$ cat config.mk
export PLATFORM = asap7
export DESIGN_NAME = gecko_execute_muldiv
export DESIGN_NICKNAME = d
export VERILOG_FILES = /design/src/rtl/gecko_execute_muldiv.sv
export SDC_FILE = /design/constraint.sdc
export NUM_CORES = 1
export LEC_CHECK = 0
export CAP_MARGIN = 0
export CORE_UTILIZATION = 55
export CORNER = TC
export CTS_BUF_LIST = BUFx4_ASAP7_75t_R BUFx8_ASAP7_75t_R
export CTS_CLUSTER_DIAMETER = 8
export DETAILED_ROUTE_END_ITERATION = 10
export DONT_BUFFER_PORTS = 1
export GPL_ROUTABILITY_DRIVEN = 0
export PLACE_DENSITY = 0.73
export SETUP_SLACK_MARGIN = 5.0
export SLEW_MARGIN = 20
export SYNTH_ARGS = -nofsm -noshare
export SYNTH_HDL_FRONTEND = slang
export SYNTH_SLANG_ARGS = --single-unit
export TNS_END_PERCENT = 100
$ cat constraint.sdc
# times in ps, capacitances in fF
create_clock -name clk -period 2150 [get_ports clk]
set_input_delay 430 -clock clk [delete_from_list [all_inputs] [get_ports clk]]
set_output_delay 430 -clock clk [all_outputs]
set_load 1 [all_outputs]
$ cat src/rtl/gecko_execute_muldiv.sv
// Iterative RV32M/RV64M multiply/divide unit: shift-add multiplier and restoring divider.
// Optional macro GECKO_MULDIV_FASTPATH_EN completes trivial operands at accept.
module gecko_execute_muldiv #(
    parameter int XLEN           = 32,
    parameter int BITS_PER_CYCLE = 1
) (
    input  logic            clk,
    input  logic            rst,
    input  logic            cmd_valid,
    output logic            cmd_ready,
    input  logic [2:0]      cmd_op,
    input  logic [XLEN-1:0] cmd_rs1,
    input  logic [XLEN-1:0] cmd_rs2,
    input  logic [4:0]      cmd_reg_addr,
    input  logic            cmd_speculative,
    input  logic            flush,
    output logic            result_valid,
    input  logic            result_ready,
    output logic [XLEN-1:0] result_value,
    output logic [4:0]      result_addr,
    output logic            busy
);
    localparam int ITER = XLEN / BITS_PER_CYCLE;
    localparam int CW   = $clog2(ITER + 1);

    typedef enum logic [1:0] {S_IDLE, S_BUSY, S_DONE} state_t;

    state_t            state_q, state_d;
    logic [CW-1:0]     count_q, count_d;
    logic [XLEN-1:0]   hi_q, hi_d, lo_q, lo_d, opb_q, opb_d;
    logic [2:0]        op_q, op_d;
    logic [4:0]        addr_q, addr_d;
    logic              spec_q, spec_d, sa_q, sa_d, sb_q, sb_d, bzero_q, bzero_d;
    logic              result_valid_q, result_valid_d;
    logic [XLEN-1:0]   result_value_q, result_value_d;
    logic [4:0]        result_addr_q, result_addr_d;

    logic              a_signed, b_signed, sa_cmd, sb_cmd;
    logic [XLEN-1:0]   amag, bmag, hi_it, lo_it, fin;
    logic [XLEN:0]     sum, rsh, diff;
    logic [2*XLEN-1:0] prod, prod_n;

    // Operand magnitudes and effective signs, decided at accept.
    always_comb begin
        a_signed = (cmd_op == 3'd0) || (cmd_op == 3'd1) || (cmd_op == 3'd2) ||
                   (cmd_op == 3'd4) || (cmd_op == 3'd6);
        b_signed = (cmd_op == 3'd0) || (cmd_op == 3'd1) ||
                   (cmd_op == 3'd4) || (cmd_op == 3'd6);
        sa_cmd   = a_signed & cmd_rs1[XLEN-1];
        sb_cmd   = b_signed & cmd_rs2[XLEN-1];
        amag     = sa_cmd ? -cmd_rs1 : cmd_rs1;
        bmag     = sb_cmd ? -cmd_rs2 : cmd_rs2;
    end

    // hi/lo hold accumulator/multiplier for MUL and remainder/quotient for DIV.
    always_comb begin
        hi_it = hi_q;
        lo_it = lo_q;
        sum   = '0;
        rsh   = '0;
        diff  = '0;
        for (int i = 0; i < BITS_PER_CYCLE; i++) begin
            if (!op_q[2]) begin
                sum   = {1'b0, hi_it} + (lo_it[0] ? {1'b0, opb_q} : '0);
                lo_it = {sum[0], lo_it[XLEN-1:1]};
                hi_it = sum[XLEN:1];
            end else begin
                rsh   = {hi_it, lo_it[XLEN-1]};
                lo_it = {lo_it[XLEN-2:0], 1'b0};
                diff  = rsh - {1'b0, opb_q};
                if (!diff[XLEN]) begin
                    hi_it    = diff[XLEN-1:0];
                    lo_it[0] = 1'b1;
                end else begin
                    hi_it = rsh[XLEN-1:0];
                end
            end
        end
    end

    always_comb begin
        prod   = {hi_it, lo_it};
        prod_n = -prod;
        fin    = '0;
        case (op_q)
            3'd0:                fin = (sa_q ^ sb_q) ? prod_n[XLEN-1:0] : prod[XLEN-1:0];
            3'd1, 3'd2, 3'd3:    fin = (sa_q ^ sb_q) ? prod_n[2*XLEN-1:XLEN] : prod[2*XLEN-1:XLEN];
            // Divide by zero must yield all-ones even when the dividend is negative.
            3'd4, 3'd5:          fin = bzero_q ? '1 : ((sa_q ^ sb_q) ? -lo_it : lo_it);
            default:             fin = sa_q ? -hi_it : hi_it;
        endcase
    end

`ifdef GECKO_MULDIV_FASTPATH_EN
    logic            fast_hit;
    logic [XLEN-1:0] fast_val;
    logic            ovf_cmd;

    always_comb begin
        ovf_cmd  = ((cmd_op == 3'd4) || (cmd_op == 3'd6)) &&
                   (cmd_rs1 == {1'b1, {(XLEN-1){1'b0}}}) && (cmd_rs2 == '1);
        fast_hit = 1'b0;
        fast_val = '0;
        if (!cmd_op[2]) begin
            fast_hit = (cmd_rs1 == '0) || (cmd_rs2 == '0);
        end else if (cmd_rs2 == '0) begin
            fast_hit = 1'b1;
            fast_val = cmd_op[1] ? cmd_rs1 : '1;
        end else if (ovf_cmd) begin
            fast_hit = 1'b1;
            fast_val = cmd_op[1] ? '0 : cmd_rs1;
        end
    end
`endif

    always_comb begin
        state_d        = state_q;
        count_d        = count_q;
        hi_d           = hi_q;
        lo_d           = lo_q;
        opb_d          = opb_q;
        op_d           = op_q;
        addr_d         = addr_q;
        spec_d         = spec_q;
        sa_d           = sa_q;
        sb_d           = sb_q;
        bzero_d        = bzero_q;
        result_valid_d = result_valid_q;
        result_value_d = result_value_q;
        result_addr_d  = result_addr_q;
        cmd_ready      = rst && (state_q == S_IDLE) && !flush;
        busy           = (state_q != S_IDLE);

        case (state_q)
            S_IDLE: begin
                if (cmd_valid && cmd_ready) begin
                    hi_d    = '0;
                    lo_d    = amag;
                    opb_d   = bmag;
                    op_d    = cmd_op;
                    addr_d  = cmd_reg_addr;
                    spec_d  = cmd_speculative;
                    sa_d    = sa_cmd;
                    sb_d    = sb_cmd;
                    bzero_d = (cmd_rs2 == '0);
                    count_d = CW'(ITER - 1);
                    state_d = S_BUSY;
`ifdef GECKO_MULDIV_FASTPATH_EN
                    if (fast_hit) begin
                        count_d        = '0;
                        state_d        = S_DONE;
                        result_valid_d = 1'b1;
                        result_value_d = fast_val;
                        result_addr_d  = cmd_reg_addr;
                    end
`endif
                end
            end
            S_BUSY: begin
                hi_d    = hi_it;
                lo_d    = lo_it;
                count_d = count_q - 1'b1;
                if (count_q == '0) begin
                    count_d        = '0;
                    state_d        = S_DONE;
                    result_valid_d = 1'b1;
                    result_value_d = fin;
                    result_addr_d  = addr_q;
                end
                if (spec_q && flush) begin
                    state_d        = S_IDLE;
                    result_valid_d = 1'b0;
                end
            end
            S_DONE: begin
                if (result_ready || (spec_q && flush)) begin
                    state_d        = S_IDLE;
                    result_valid_d = 1'b0;
                end
            end
            default: begin
                state_d        = S_IDLE;
                result_valid_d = 1'b0;
            end
        endcase
    end

    always_ff @(posedge clk or negedge rst) begin
        if (!rst) begin
            state_q        <= S_IDLE;
            count_q        <= '0;
            hi_q           <= '0;
            lo_q           <= '0;
            opb_q          <= '0;
            op_q           <= '0;
            addr_q         <= '0;
            spec_q         <= 1'b0;
            sa_q           <= 1'b0;
            sb_q           <= 1'b0;
            bzero_q        <= 1'b0;
            result_valid_q <= 1'b0;
            result_value_q <= '0;
            result_addr_q  <= '0;
        end else begin
            state_q        <= state_d;
            count_q        <= count_d;
            hi_q           <= hi_d;
            lo_q           <= lo_d;
            opb_q          <= opb_d;
            op_q           <= op_d;
            addr_q         <= addr_d;
            spec_q         <= spec_d;
            sa_q           <= sa_d;
            sb_q           <= sb_d;
            bzero_q        <= bzero_d;
            result_valid_q <= result_valid_d;
            result_value_q <= result_value_d;
            result_addr_q  <= result_addr_d;
        end
    end

    assign result_valid = result_valid_q;
    assign result_value = result_value_q;
    assign result_addr  = result_addr_q;
endmodule

$ cat asap7_excerpts/config.mk
# Some lines of asap7/config.mk
# A value set with ?= is a default, which the design's own settings replace.
export DONT_USE_CELLS          = *x1p*_ASAP7* *xp*_ASAP7*
export DONT_USE_CELLS          += SDF* ICG*
export MIN_ROUTING_LAYER       ?= M2
export MIN_CLK_ROUTING_LAYER   ?= M4
export MAX_ROUTING_LAYER       ?= M7
$ cat asap7_excerpts/tech.lef
# Some lines of asap7/lef/asap7_tech_1x_201209.lef
LAYER M1
  TYPE ROUTING ;
  DIRECTION VERTICAL ;
  PITCH 0.036 ;
  WIDTH 0.018 ;
END M1
LAYER M2
  TYPE ROUTING ;
  DIRECTION HORIZONTAL ;
  WIDTH 0.018 ;
  PITCH 0.045 0.036 ;
END M2
LAYER M3
  TYPE ROUTING ;
  DIRECTION VERTICAL ;
  PITCH 0.036 ;
  WIDTH 0.018 ;
END M3
LAYER M4
  TYPE ROUTING ;
  DIRECTION HORIZONTAL ;
  PITCH 0.048 ;
  WIDTH 0.024 ;
END M4
LAYER M5
  TYPE ROUTING ;
  DIRECTION VERTICAL ;
  PITCH 0.048 ;
  WIDTH 0.024 ;
END M5
LAYER M6
  TYPE ROUTING ;
  DIRECTION HORIZONTAL ;
  PITCH 0.064 ;
  WIDTH 0.032 ;
END M6
LAYER M7
  TYPE ROUTING ;
  DIRECTION VERTICAL ;
  PITCH 0.064 ;
  WIDTH 0.032 ;
  TYPE ROUTING ;
  DIRECTION VERTICAL ;
END M7
# Some lines of asap7/lef/asap7sc7p5t_28_R_1x_220121a.lef
SITE asap7sc7p5t
  CLASS CORE ;
  SIZE 0.054 BY 0.270 ;
END asap7sc7p5t
$ cat asap7_excerpts/setRC.tcl
# Some lines of asap7/setRC.tcl
# Resistance in kohm and capacitance in fF, per um of wire. Final timing uses extracted values instead.
set_layer_rc -layer M2 -resistance 4.62311E-02 -capacitance 1.84542E-01
set_layer_rc -layer M3 -resistance 3.63251E-02 -capacitance 1.53955E-01
set_layer_rc -layer M4 -resistance 2.03083E-02 -capacitance 1.89434E-01
set_layer_rc -layer M5 -resistance 1.93005E-02 -capacitance 1.71593E-01
set_layer_rc -layer M6 -resistance 1.18619E-02 -capacitance 1.76146E-01
set_layer_rc -layer M7 -resistance 1.25311E-02 -capacitance 1.47030E-01
set_wire_rc -signal -resistance 3.23151E-02 -capacitance 1.73323E-01
set_wire_rc -clock -resistance 5.13971E-02 -capacitance 1.44549E-01
$ cat asap7_excerpts/cells.lib
/* An excerpt, not the whole library; the values are those that the flow read. It holds, for a
   selection of cell families, the type with the most instances after synthesis (run 1). Some cells
   of the worst setup path after layout (run 1) are included. Some of that path's arcs have their
   delay table, with only the index points near the path's slews and loads. Where several tables fit
   an arc's edges, the slowest sets its delay; tables that set no delay on this path are left out.
   The other tables are samples, cut to their first index points. All files have the units and
   conditions of the first. Everything else is left out. */
/* asap7/lib/NLDM/asap7sc7p5t_AO_RVT_TT_nldm_211120.lib.gz */
library (asap7sc7p5t_AO_RVT_TT_nldm_211120) {
  delay_model : table_lookup;
  capacitive_load_unit (1,ff);
  leakage_power_unit : "1pW";
  time_unit : "1ps";
  voltage_unit : "1V";
  input_threshold_pct_fall : 50;
  input_threshold_pct_rise : 50;
  nom_temperature : 25;
  nom_voltage : 0.7;
  output_threshold_pct_fall : 50;
  output_threshold_pct_rise : 50;
  slew_lower_threshold_pct_fall : 10;
  slew_lower_threshold_pct_rise : 10;
  slew_upper_threshold_pct_fall : 90;
  slew_upper_threshold_pct_rise : 90;
  operating_conditions (PVT_0P7V_25C) {
    process : 1;
    temperature : 25;
    voltage : 0.7;
  }
  cell (AO21x1_ASAP7_75t_R) {
    area : 0.08748;
    leakage_power () {
      value : 121.333;
    }
    pin (Y) {
      direction : output;
      function : "(A1 * A2) + (B)";
    }
    pin (A1) {
      direction : input;
      capacitance : 0.556025;
      rise_capacitance : 0.556025;
      fall_capacitance : 0.547479;
    }
    pin (A2) {
      direction : input;
      capacitance : 0.57002;
      rise_capacitance : 0.57002;
      fall_capacitance : 0.56961;
    }
    pin (B) {
      direction : input;
      capacitance : 0.570737;
      rise_capacitance : 0.56451;
      fall_capacitance : 0.570737;
    }
  }
}
/* asap7/lib/NLDM/asap7sc7p5t_INVBUF_RVT_TT_nldm_220122.lib.gz */
library (asap7sc7p5t_INVBUF_RVT_TT_nldm_211120) {
  cell (BUFx2_ASAP7_75t_R) {
    area : 0.0729;
    leakage_power () {
      value : 136.426;
    }
    pin (Y) {
      direction : output;
      function : "A";
    }
    pin (A) {
      direction : input;
      capacitance : 0.534279;
      rise_capacitance : 0.534279;
      fall_capacitance : 0.53423;
    }
  }
}
/* asap7/lib/NLDM/asap7sc7p5t_OA_RVT_TT_nldm_211120.lib.gz */
library (asap7sc7p5t_OA_RVT_TT_nldm_211120) {
  lu_table_template (delay_template_7x7_x1) {
    variable_1 : input_net_transition;
    variable_2 : total_output_net_capacitance;
  }
  cell (OA21x2_ASAP7_75t_R) {
    area : 0.10206;
    pin (Y) {
      direction : output;
      function : "(A1 * B) + (A2 * B)";
      timing () {
        related_pin : "A2";
        timing_sense : positive_unate;
        timing_type : combinational;
        cell_rise (delay_template_7x7_x1) {
          index_1 ("10, 20, 40");
          index_2 ("1.44, 2.88");
          values ( \
            "21.9589, 25.6327", \
            "25.0815, 28.7889", \
            "30.4579, 34.2161" \
          );
        }
      }
    }
    pin (A1) {
      direction : input;
      capacitance : 0.554684;
      rise_capacitance : 0.547145;
      fall_capacitance : 0.554684;
    }
    pin (A2) {
      direction : input;
      capacitance : 0.584891;
      rise_capacitance : 0.583924;
      fall_capacitance : 0.584891;
    }
    pin (B) {
      direction : input;
      capacitance : 0.572654;
      rise_capacitance : 0.572654;
      fall_capacitance : 0.565111;
    }
  }
}
/* asap7/lib/NLDM/asap7sc7p5t_SEQ_RVT_TT_nldm_220123.lib */
library (asap7sc7p5t_SEQ_RVT_TT_nldm_220123) {
  power_lut_template (passive_power_template_7x1) {
    variable_1 : input_transition_time;
  }
  cell (DFFASRHQNx1_ASAP7_75t_R) {
    area : 0.37908;
    leakage_power () {
      value : 288.555;
    }
    pin (QN) {
      direction : output;
      function : "IQN";
    }
    pin (CLK) {
      direction : input;
      capacitance : 0.462899;
      rise_capacitance : 0.462899;
      fall_capacitance : 0.461096;
      internal_power () {
        when : "(!D * !RESETN * !SETN * !QN)";
        rise_power (passive_power_template_7x1) {
          index_1 ("5, 10, 20");
          values ( \
            "0.267014, 0.264108, 0.259228" \
          );
        }
      }
    }
    pin (D) {
      direction : input;
      capacitance : 0.561679;
      rise_capacitance : 0.561679;
      fall_capacitance : 0.558755;
    }
    pin (RESETN) {
      direction : input;
      capacitance : 0.73979;
      rise_capacitance : 0.73979;
      fall_capacitance : 0.737324;
    }
    pin (SETN) {
      direction : input;
      capacitance : 1.07945;
      rise_capacitance : 1.07724;
      fall_capacitance : 1.07945;
    }
    ff (IQN,IQNN) {
      clear : "!SETN";
      clocked_on : "CLK";
      next_state : "!D";
      preset : "!RESETN";
    }
  }
}
/* asap7/lib/NLDM/asap7sc7p5t_SIMPLE_RVT_TT_nldm_211120.lib.gz */
library (asap7sc7p5t_SIMPLE_RVT_TT_nldm_211120) {
  lu_table_template (delay_template_7x7_x1) {
    variable_1 : input_net_transition;
    variable_2 : total_output_net_capacitance;
  }
  cell (AND2x2_ASAP7_75t_R) {
    area : 0.08748;
    leakage_power () {
      value : 149.786;
    }
    pin (Y) {
      direction : output;
      function : "(A * B)";
    }
    pin (A) {
      direction : input;
      capacitance : 0.483326;
      rise_capacitance : 0.483326;
      fall_capacitance : 0.470103;
    }
    pin (B) {
      direction : input;
      capacitance : 0.526322;
      rise_capacitance : 0.526025;
      fall_capacitance : 0.526322;
    }
  }
  cell (NAND2x1_ASAP7_75t_R) {
    area : 0.08748;
    pin (Y) {
      direction : output;
      function : "(!A) + (!B)";
      timing () {
        related_pin : "A";
        timing_sense : negative_unate;
        timing_type : combinational;
        cell_rise (delay_template_7x7_x1) {
          index_1 ("20, 40");
          index_2 ("1.44, 2.88");
          values ( \
            "18.7545, 24.5881", \
            "25.3203, 32.1452" \
          );
        }
      }
    }
    pin (A) {
      direction : input;
      capacitance : 0.990183;
      rise_capacitance : 0.990183;
      fall_capacitance : 0.953971;
    }
    pin (B) {
      direction : input;
      capacitance : 0.990331;
      rise_capacitance : 0.988843;
      fall_capacitance : 0.990331;
    }
  }
  cell (OR3x1_ASAP7_75t_R) {
    area : 0.08748;
    pin (Y) {
      direction : output;
      function : "(A) + (B) + (C)";
      timing () {
        related_pin : "C";
        timing_sense : positive_unate;
        timing_type : combinational;
        cell_fall (delay_template_7x7_x1) {
          index_1 ("5, 10, 20, 40, 80");
          index_2 ("1.44, 2.88, 5.76");
          values ( \
            "31.5357, 37.4773, 47.77", \
            "32.6708, 38.621, 48.8835", \
            "34.7543, 40.6799, 50.9759", \
            "38.4776, 44.4442, 54.7112", \
            "43.9123, 50.0861, 60.5315" \
          );
        }
      }
    }
    pin (A) {
      direction : input;
      capacitance : 0.591509;
      rise_capacitance : 0.591509;
      fall_capacitance : 0.589412;
    }
    pin (B) {
      direction : input;
      capacitance : 0.553062;
      rise_capacitance : 0.541743;
      fall_capacitance : 0.553062;
    }
    pin (C) {
      direction : input;
      capacitance : 0.553348;
      rise_capacitance : 0.540973;
      fall_capacitance : 0.553348;
    }
  }
  cell (OR4x1_ASAP7_75t_R) {
    area : 0.10206;
    pin (Y) {
      direction : output;
      function : "(A) + (B) + (C) + (D)";
      timing () {
        related_pin : "D";
        timing_sense : positive_unate;
        timing_type : combinational;
        cell_fall (delay_template_7x7_x1) {
          index_1 ("40, 80, 160");
          index_2 ("1.44, 2.88, 5.76, 11.52");
          values ( \
            "47.0284, 53.5922, 64.6341, 84.3385", \
            "52.0525, 58.8766, 70.0989, 89.9795", \
            "59.236, 66.3184, 77.8726, 98.0583" \
          );
        }
      }
    }
    pin (A) {
      direction : input;
      capacitance : 0.596175;
      rise_capacitance : 0.596175;
      fall_capacitance : 0.592498;
    }
    pin (B) {
      direction : input;
      capacitance : 0.551855;
      rise_capacitance : 0.541074;
      fall_capacitance : 0.551855;
    }
    pin (C) {
      direction : input;
      capacitance : 0.547777;
      rise_capacitance : 0.537029;
      fall_capacitance : 0.547777;
    }
    pin (D) {
      direction : input;
      capacitance : 0.567232;
      rise_capacitance : 0.554792;
      fall_capacitance : 0.567232;
    }
  }
  cell (OR5x1_ASAP7_75t_R) {
    area : 0.11664;
    pin (Y) {
      direction : output;
      function : "(A) + (B) + (C) + (D) + (E)";
      timing () {
        related_pin : "E";
        timing_sense : positive_unate;
        timing_type : combinational;
        cell_fall (delay_template_7x7_x1) {
          index_1 ("5, 10");
          index_2 ("2.88, 5.76");
          values ( \
            "57.2298, 69.0952", \
            "58.3369, 70.1981" \
          );
        }
      }
    }
    pin (A) {
      direction : input;
      capacitance : 0.516661;
      rise_capacitance : 0.516661;
      fall_capacitance : 0.515297;
    }
    pin (B) {
      direction : input;
      capacitance : 0.469667;
      rise_capacitance : 0.458156;
      fall_capacitance : 0.469667;
    }
    pin (C) {
      direction : input;
      capacitance : 0.468006;
      rise_capacitance : 0.456165;
      fall_capacitance : 0.468006;
    }
    pin (D) {
      direction : input;
      capacitance : 0.468636;
      rise_capacitance : 0.457041;
      fall_capacitance : 0.468636;
    }
    pin (E) {
      direction : input;
      capacitance : 0.505944;
      rise_capacitance : 0.493509;
      fall_capacitance : 0.505944;
    }
  }
  cell (XNOR2x1_ASAP7_75t_R) {
    area : 0.17496;
    pin (Y) {
      direction : output;
      function : "(A * B) + (!A * !B)";
      timing () {
        related_pin : "B";
        timing_sense : positive_unate;
        timing_type : combinational;
        when : "A";
        cell_rise (delay_template_7x7_x1) {
          index_1 ("40, 80");
          index_2 ("0.72, 1.44");
          values ( \
            "26.5616, 28.6793", \
            "32.2689, 34.4642" \
          );
        }
      }
    }
    pin (A) {
      direction : input;
      capacitance : 1.51956;
      rise_capacitance : 1.48636;
      fall_capacitance : 1.51956;
    }
    pin (B) {
      direction : input;
      capacitance : 1.51635;
      rise_capacitance : 1.50544;
      fall_capacitance : 1.51635;
    }
  }
  cell (XNOR2x2_ASAP7_75t_R) {
    area : 0.16038;
    leakage_power () {
      value : 236.537;
    }
    pin (Y) {
      direction : output;
      function : "(A * B) + (!A * !B)";
    }
    pin (A) {
      direction : input;
      capacitance : 0.972655;
      rise_capacitance : 0.968393;
      fall_capacitance : 0.972655;
    }
    pin (B) {
      direction : input;
      capacitance : 0.940348;
      rise_capacitance : 0.940348;
      fall_capacitance : 0.83577;
    }
  }
}
# The excerpt's cells in the synthesized netlist (run 1)
# cell count total_area_um2
set synth_cell_usage {}
lappend synth_cell_usage {AO21x1 225 19.683}
lappend synth_cell_usage {AND2x2 186 16.271}
lappend synth_cell_usage {XNOR2x2 170 27.265}
lappend synth_cell_usage {BUFx2 164 11.956}
lappend synth_cell_usage {DFFASRHQNx1 154 58.378}
lappend synth_cell_usage {OA21x2 142 14.493}
lappend synth_cell_usage {NAND2x1 97 8.486}
lappend synth_cell_usage {OR3x1 63 5.511}
lappend synth_cell_usage {OR4x1 19 1.939}
lappend synth_cell_usage {OR5x1 8 0.933}
lappend synth_cell_usage {XNOR2x1 1 0.175}
lappend synth_cell_usage {{types not in the excerpt (33)} 1037 117.077}
lappend synth_cell_usage {{all cells} 2266 282.167}

# Slew, load and delay along the final worst setup path (run 1)
# Extracted parasitics: loads include the wires, and delays are computed at the effective capacitance, not at the whole load.
dict set report layout_path_start {
  path_kind {input-to-reg}
  port_arrival_ps 430.0
}
# cell pins edges wire_delay_in_ps input_transition_ps fanout load_fF cell_delay_ps t_out_ps
set layout_arcs {}
lappend layout_arcs {OR5x1 {E to Y} {fall to fall} 0.1 0.4 5 4.64 62.6 492.8}
lappend layout_arcs {OR4x1 {D to Y} {fall to fall} 1.4 46.6 4 3.19 55.4 549.6}
lappend layout_arcs {OR3x1 {C to Y} {fall to fall} 0.5 32.1 4 3.05 43.5 593.5}
lappend layout_arcs {OR3x1 {C to Y} {fall to fall} 0.2 28.2 4 4.11 46.3 640.0}
lappend layout_arcs {OR3x1 {C to Y} {fall to fall} 0.6 36.0 4 3.21 44.8 685.4}
lappend layout_arcs {OR3x1 {C to Y} {fall to fall} 0.3 29.4 4 3.14 43.3 728.9}
lappend layout_arcs {OR3x1 {C to Y} {fall to fall} 0.2 28.8 6 4.74 48.7 777.9}
lappend layout_arcs {OR3x1 {B to Y} {fall to fall} 0.6 40.5 3 2.92 45.0 823.5}
lappend layout_arcs {OR3x1 {C to Y} {fall to fall} 0.5 27.6 3 2.39 40.0 864.1}
lappend layout_arcs {OR3x1 {C to Y} {fall to fall} 0.2 23.7 3 2.78 40.6 904.8}
lappend layout_arcs {OR2x2 {B to Y} {fall to fall} 0.7 26.5 4 2.83 32.5 938.0}
lappend layout_arcs {OR3x1 {C to Y} {fall to fall} 0.2 16.3 3 2.83 39.6 977.8}
lappend layout_arcs {NAND2x1 {A to Y} {fall to rise} 0.2 26.6 1 1.58 21.5 999.5}
lappend layout_arcs {XNOR2x1 {B to Y} {rise to rise} 0.1 40.7 1 0.71 26.6 1026.2}
lappend layout_arcs {OA21x2 {A2 to Y} {rise to rise} 0.1 18.7 1 0.86 23.2 1049.4}
dict set report layout_capture {
  arrival_time_ps 1049.5
  required_time_ps 2201.4
  setup_slack_ps 1151.9
}

==> results of run 1 <==
==> cells by family (layout without fill, tap and decap cells) <==
family                     count (synthesis)  count (layout)
and+or+nand+nor                          748             748
other                                      1             154
adders and majority gates                 26              26
xor gates and xnor gates                 263             263
DFF                                      154             154
buffers and inverters                    293             169
AOI/OAI and AO/OA                        781             781
==> path summary, 6_finish.rpt <==
path,from,end,slack (ps)
max,cmd_rs2[4],opb_q[30]$_DFFE_PN0P_,1152
min,count_q[2]$_DFFE_PN0P_,count_q[2]$_DFFE_PN0P_,57
max reg2reg,hi_q[11]$_DFFE_PN0P_,result_value[16]$_DFFE_PN0P_,1317
min reg2reg,count_q[2]$_DFFE_PN0P_,count_q[2]$_DFFE_PN0P_,57
max in group asynchronous,rst,hi_q[22]$_DFFE_PN0P_,1690
min in group asynchronous,rst,lo_q[9]$_DFFE_PN0P_,335
==> through the flow <==
| step | setup WS, ps | instances |
|---|---|---|
| 6_report | 1152 | 2461 |
| 5_1_grt | 1135 | 2461 |
| 4_1_cts | 1153 | 2459 |
| 3_5_place_dp | 1074 | 2428 |
| 3_3_place_gp | 1081 | 2426 |
| 2_1_floorplan | 1131 | 2419 |
==> worst max-delay path, delay by kind of cell <==
kind	cells	cell delay [ps]
AOI/OAI and AO/OA	1	23
xor gates and xnor gates	1	27
and+or+nand+nor	13	564
==> cells in the final DEF, fill, tap and decap left out, types with 46 or more instances in the layout <==
cell type | synthesis | layout
AND2x2 | 186 | 186
AND3x1 | 132 | 132
AND4x1 | 55 | 55
AO21x1 | 225 | 225
AO221x1 | 55 | 55
AO32x1 | 46 | 46
AOI21x1 | 67 | 67
DFFASRHQNx1 | 154 | 154
INVx1 | 120 | 119
NAND2x1 | 97 | 97
NOR2x1 | 91 | 91
OA211x2 | 62 | 62
OA21x2 | 142 | 142
OAI21x1 | 50 | 50
OR2x2 | 66 | 66
OR3x1 | 63 | 63
TIEHIx1 | 1 | 154
XNOR2x2 | 170 | 170
XOR2x2 | 92 | 92
==> metal layers <==
metal  vias to the layer above  GRT usage, %
M1                        8032             -
M2                       12600         34.18
M3                        1760         27.68
M4                         152         4.180
M5                           2         3.258
M6                           0             0
M7                           -             0
==> flip-flops by register name (all words and copies together), names as in the netlist <==
register      cells
addr_q            5
bzero_q           1
count_q           6
hi_q             32
lo_q             32
op_q              3
opb_q            32
result_addr       5
result_valid      1
result_value     32
sa_q              1
sb_q              1
spec_q            1
state_q           2
==> power by group through the flow <==
stage	Clock [mW]	Combinational, mW	Sequential (mW)
floorplan	0	0.938	0.141
global placement	0	0.962	0.195
detailed placement	0	0.974	0.196
CTS	0.0693	0.977	0.194
finish	0.0687	0.992	0.195
global route	0.0719	1.02	0.199
==> final cells by class <==
type                            instances  area [sq um]
Fill cell                            2731         217.4
Multi-Input combinational cell       1818         205.7
Sequential cell                       154         58.38
Tie cell                              154         6.736
Inverter                              120         5.263
Tap cell                              166         4.841
Clock buffer                           17         2.974
Timing Repair Buffer                   18         2.508
Clock inverter                         14         2.041
==> flow_metrics.tcl, run 1 <==
set metrics [dict create \
    p_int_mw 0.6460 \
    synthXorXnorAreaFrac_pct 14.95 \
    p_total_mw 1.256 \
    setup_viol 0 \
    io_buffers 0 \
    async_flop_share_pct 100.0 \
    crit_path_top_delay_cell "OR5x1" \
    fin_util_pct 57.03 \
    design_area_sq_um 288.5 \
    syn_avg_cell_area_sq_um 0.1245 \
    slew_violations 0 \
    insertion_delay_ps 72 \
    coreArea_sq_um 505.8 \
    drive_gt1_share_pct 36.51 \
    p_seq_share_pct 15.5 \
    crit_top_cell "OR3x1" \
    first_pass_iters 6 \
    path_class "in2reg" \
    synth-simple-area-share_pct 24.22 \
    n_antenna_cell 0 \
    synthToLayoutAreaGrowth_pct 2.237 \
    wl_m3_mm 3.485 \
    top_layer "M6" \
    synthCells 2266 \
    r2r_cells 15 \
    worstPathMaxFanout 6 \
    groute.usage.overall_pct 14.16 \
    grt-ovfl-total 0 \
    post_drt_wl_per_cell_microns 2.954 \
    grt_pass1_wl_mm 10.94 \
    relSlewSlack_pct 18.07 \
    via_count 22540 \
    cts_tree "done" \
    critPathLaunchType "primary input" \
    num_rows 83 \
    synth_adder_area_share_pct 1.261 \
    synth_compound_area_share_pct 32.48 \
    synth_top_area_share_pct 20.69 \
    drt_iter0_drc 645 \
    synth_comb_area_leader "compound AO/OA/AOI/OAI gates" \
    finalNetCount 2363 \
    initial_core_util_pct 55.78 \
    hold_violations 0 \
    ys_seq_area_share_pct 20.69 \
    root_buffer "BUFx8" \
    postCtsSetupBuffers 0 \
    end_kind "register" \
    arrival_ps 1050 \
    hold_buffers 0 \
    p_clk_share_pct 5.5 \
    chipWidth_microns 24.65 \
    p_leak_nw 210.5 \
    yosysWarnings 1 \
    rsz0062_at_grt "no" \
    ir_drop_mv 1.548 \
    cts-resized-gates 0 \
    p_comb_share_pct 79.0 \
    placed_area_sq_um 282.6 \
    fin_crit_ps 998.2 \
    cap_violations 0 \
    hold_class "reg2reg" \
    cp.required_ps 2201 \
    clk_path_buf_depth 2 \
    crit_path_cell_trace "OR5x1, OR4x1, OR3x1, OR3x1, OR3x1, OR3x1, OR3x1, OR3x1, OR3x1, OR3x1, OR2x2, OR3x1, NAND2x1, XNOR2x1, OA21x2" \
    dieHeight_microns 24.65 \
    max_freq_mhz 1002 \
    grt_pass1_vias 19450 \
    setup_tns_ps 0 \
    switching_share_pct 48.57 \
    die_area_sq_um 607.6 \
    synth_common_cells "225 x AO21x1, 186 x AND2x2, 170 x XNOR2x2" \
    dr_wl_m4_microns 985 \
    outcome "completed" \
    grt_max_degree 156 \
    drc 0 \
    post-synth-top-count-cell "AO21x1" \
    clk_pin_slew_worst_paths_ps 19 \
    synth_area_leaders "DFFASRHQNx1 21%, XNOR2x2 9.7%, AO21x1 7.0%" \
    wl_m2_mm 2.605 \
    ys_ff_latch 154 \
    yosysTopAreaCell "DFFASRHQNx1" \
    synth_cell_types 44 \
    io_pins 118 \
    vias_per_cell 9.160 \
    wl_mm 7.270 \
    ctsHtreeMaxLevel 4 \
    fin_crit_sh_pct 46.43 \
    ys.flop_type "DFFASRHQNx1" \
    worst_slew_pin_slew_ps 262.2 \
    syn-cell-area_sq_um 282.2 \
    cts-buffers-inserted 17 \
    hold_slack_ps 57.19 \
    final.setup_skew_ps 6.448 \
    p_per_area_nw_per_um2 4355 \
    critPathMaxStageDelay_ps 63 \
    p_switching_mw 0.6102 \
    place_hpwl_mm 5.461 \
    clkSinkCount 154 \
    drtAntennaViolNets 0 \
    whs_path_depth 1 \
]
Note: power is estimated with default switching activity, not from simulation.
==> inputs of run 2 (changes only) <==
PLACE_DENSITY = 0.76   (was 0.73)
clock period = 873 ps   (was 2150 ps; I/O delays follow)
==> run 2 against run 1 <==
Effect of this change:
- register-to-register slack lost 1200 ps
- design area grew 0.55%
- combinational power grew to 2.5 times the previous value
- sequential power increased by 130%
- clock skew rose by 5.6 ps
- clock power grew to 2.5 times the previous value
- via count rose by 0.79%
- total power grew 150%
- global-route usage down 0.13 points
- utilization up 0.31 points
- cell count increased by 0.81%
- critical path type is now reg2reg
- highest routed layer is now M7
==> flow_metrics.tcl, run 2 (synthesized netlist as in run 1, its figures left out) <==
set metrics [dict create \
    post_drt_wl_per_cell_microns 2.936 \
    root_buffer "BUFx8" \
    multi_input_area_sq_um 205.7 \
    switching_share_pct 48.58 \
    p_switching_mw 1.516 \
    insertion_delay_ps 77 \
    worstPathMaxFanout 24 \
    worst_slew_pin_slew_ps 234.2 \
    dieHeight_microns 24.65 \
    top_layer "M7" \
    crit_path_top_delay_cell "OAI21x1" \
    place_hpwl_mm 5.476 \
    p_clk_share_pct 5.6 \
    final_cell_mix "225 x AO21x1, 186 x AND2x2, 170 x XNOR2x2" \
    io_pins 118 \
    relSlewSlack_pct 26.82 \
    setup_viol 0 \
    crit_path_cell_trace "INVx1, AND2x2, FAx1, MAJx2, OA21x2, AO21x1, AOI21x1, OAI21x1, OA211x2, AND4x1, AND4x1, AND4x1, AND4x1, NOR2x1, XNOR2x2, AO221x1, OA21x2" \
    hold_class "reg2reg" \
    outcome "completed" \
    critPathMaxStageDelay_ps 96 \
    setup_ws_ps 70.25 \
    grt_pass1_vias 19430 \
    fillerInstances 2630 \
    vias_per_cell 9.157 \
    num_rows 83 \
    wl_m3_mm 3.467 \
    regArea_sq_um 58.38 \
    setup_tns_ps 0 \
    rsz0062_at_grt "no" \
    final.setup_skew_ps 12.07 \
    path_delay_family "compound AO/OA/AOI/OAI gates" \
    p_total_mw 3.121 \
    drive_gt1_share_pct 37.06 \
    place_ws_ps 57.44 \
    drt_iter0_drc 656 \
    cp.required_ps 931 \
    clk_path_buf_depth 2 \
    design_area_sq_um 290.1 \
    grt-ovfl-total 0 \
    final_common_cell "AO21x1" \
    grt_max_degree 156 \
    hold_slack_ps 56.87 \
    fin_crit_sh_pct 91.95 \
    cap_violations 0 \
    ir_drop_mv 3.626 \
    p_int_mw 1.604 \
    drc 0 \
    via_count 22720 \
    cts-buffers-inserted 17 \
    dr_wl_m4_mm 1.047 \
    p_seq_share_pct 14.5 \
    arrival_ps 860 \
    drtAntennaViolNets 0 \
    p_per_area_nw_per_um2 10760 \
    hold_violations 0 \
    clkSinkCount 154 \
    clk_pin_slew_worst_paths_ps 19 \
    io_buffers 0 \
    postCtsSetupBuffers 0 \
    placed_area_sq_um 284.0 \
    crit_top_cell "AND4x1" \
    path_class "reg2reg" \
    hold_buffers 0 \
    slew_violations 0 \
    end_kind "register" \
    cts-resized-gates 0 \
    fin_crit_ps 802.7 \
    p_leak_nw 212.2 \
    wl_m2_mm 2.535 \
    p_comb_share_pct 79.9 \
    synthToLayoutAreaGrowth_pct 2.800 \
    initial_core_util_pct 55.78 \
    die_area_sq_um 607.6 \
    groute.usage.overall_pct 14.03 \
    ctsHtreeMaxLevel 4 \
    critPathLaunchType "register" \
    wl_mm 7.283 \
    chipWidth_microns 24.65 \
    cts_tree "done" \
    max_freq_mhz 1246 \
    grt_pass1_wl_mm 10.90 \
    first_pass_iters 4 \
    worst-path-buf-inv 1 \
    coreArea_sq_um 505.8 \
    finalNetCount 2382 \
    n_antenna_cell 0 \
]
## run 2: cell types whose count changed in the layout (fill, tap and decap cells not counted), sizes merged
cell / previous run / this run
BUF: 35 / 54
CKINVDC: 3 / 4
## run 2: worst paths after layout
path / start / endpoint / slack (ps) / depth (start not counted)
setup / recovery: opb_q[0]$_DFFE_PN0P_ / result_value[16]$_DFFE_PN0P_ / 70 / 17
hold reg to reg: result_valid$_DFFE_PN0P_ / result_valid$_DFFE_PN0P_ / 57 / 1
setup reg to reg: opb_q[0]$_DFFE_PN0P_ / result_value[16]$_DFFE_PN0P_ / 70 / 17
min in group asynchronous: rst / lo_q[6]$_DFFE_PN0P_ / 75 / 0
hold / removal: result_valid$_DFFE_PN0P_ / result_valid$_DFFE_PN0P_ / 57 / 1
max in group asynchronous: rst / hi_q[24]$_DFFE_PN0P_ / 667 / 1
## run 2: area by class of cell
cell class | count | share of cell area, %
multi-input combinational | 1818 | 70.93
sequential | 154 | 20.13
tie | 154 | 2.322
inverter | 120 | 1.815
tap | 166 | 1.669
timing repair buffer | 37 | 1.297
clock buffer | 17 | 1.025
clock inverter | 15 | 0.8193
## run 2: power groups by stage
| stage | combinational, mW | sequential [mW] | clock [mW] |
|---|---|---|---|
| 3_5_place_dp | 2.44 | 0.453 | 0 |
| 2_1_floorplan | 2.31 | 0.346 | 0 |
| 3_3_place_gp | 2.42 | 0.450 | 0 |
| 4_1_cts | 2.45 | 0.448 | 0.177 |
| 6_report | 2.49 | 0.451 | 0.175 |
| 5_1_grt | 2.57 | 0.458 | 0.183 |
## run 2: stage by stage
stage          utilization (%)  std cells
2_1_floorplan                -       2419
3_3_place_gp             56.14       2446
3_5_place_dp             56.14       2446
4_1_cts                  57.20       2478
5_1_grt                  57.34       2481
6_report                 57.34       2481
## run 2: routing by layer
metal / global-route usage, % / vias to the layer above
M7: 0.1374 / -
M6: 0.02033 / 2
M5: 3.251 / 6
M4: 4.731 / 202
M3: 27.42 / 1873
M2: 33.21 / 12570
M1: - / 8070
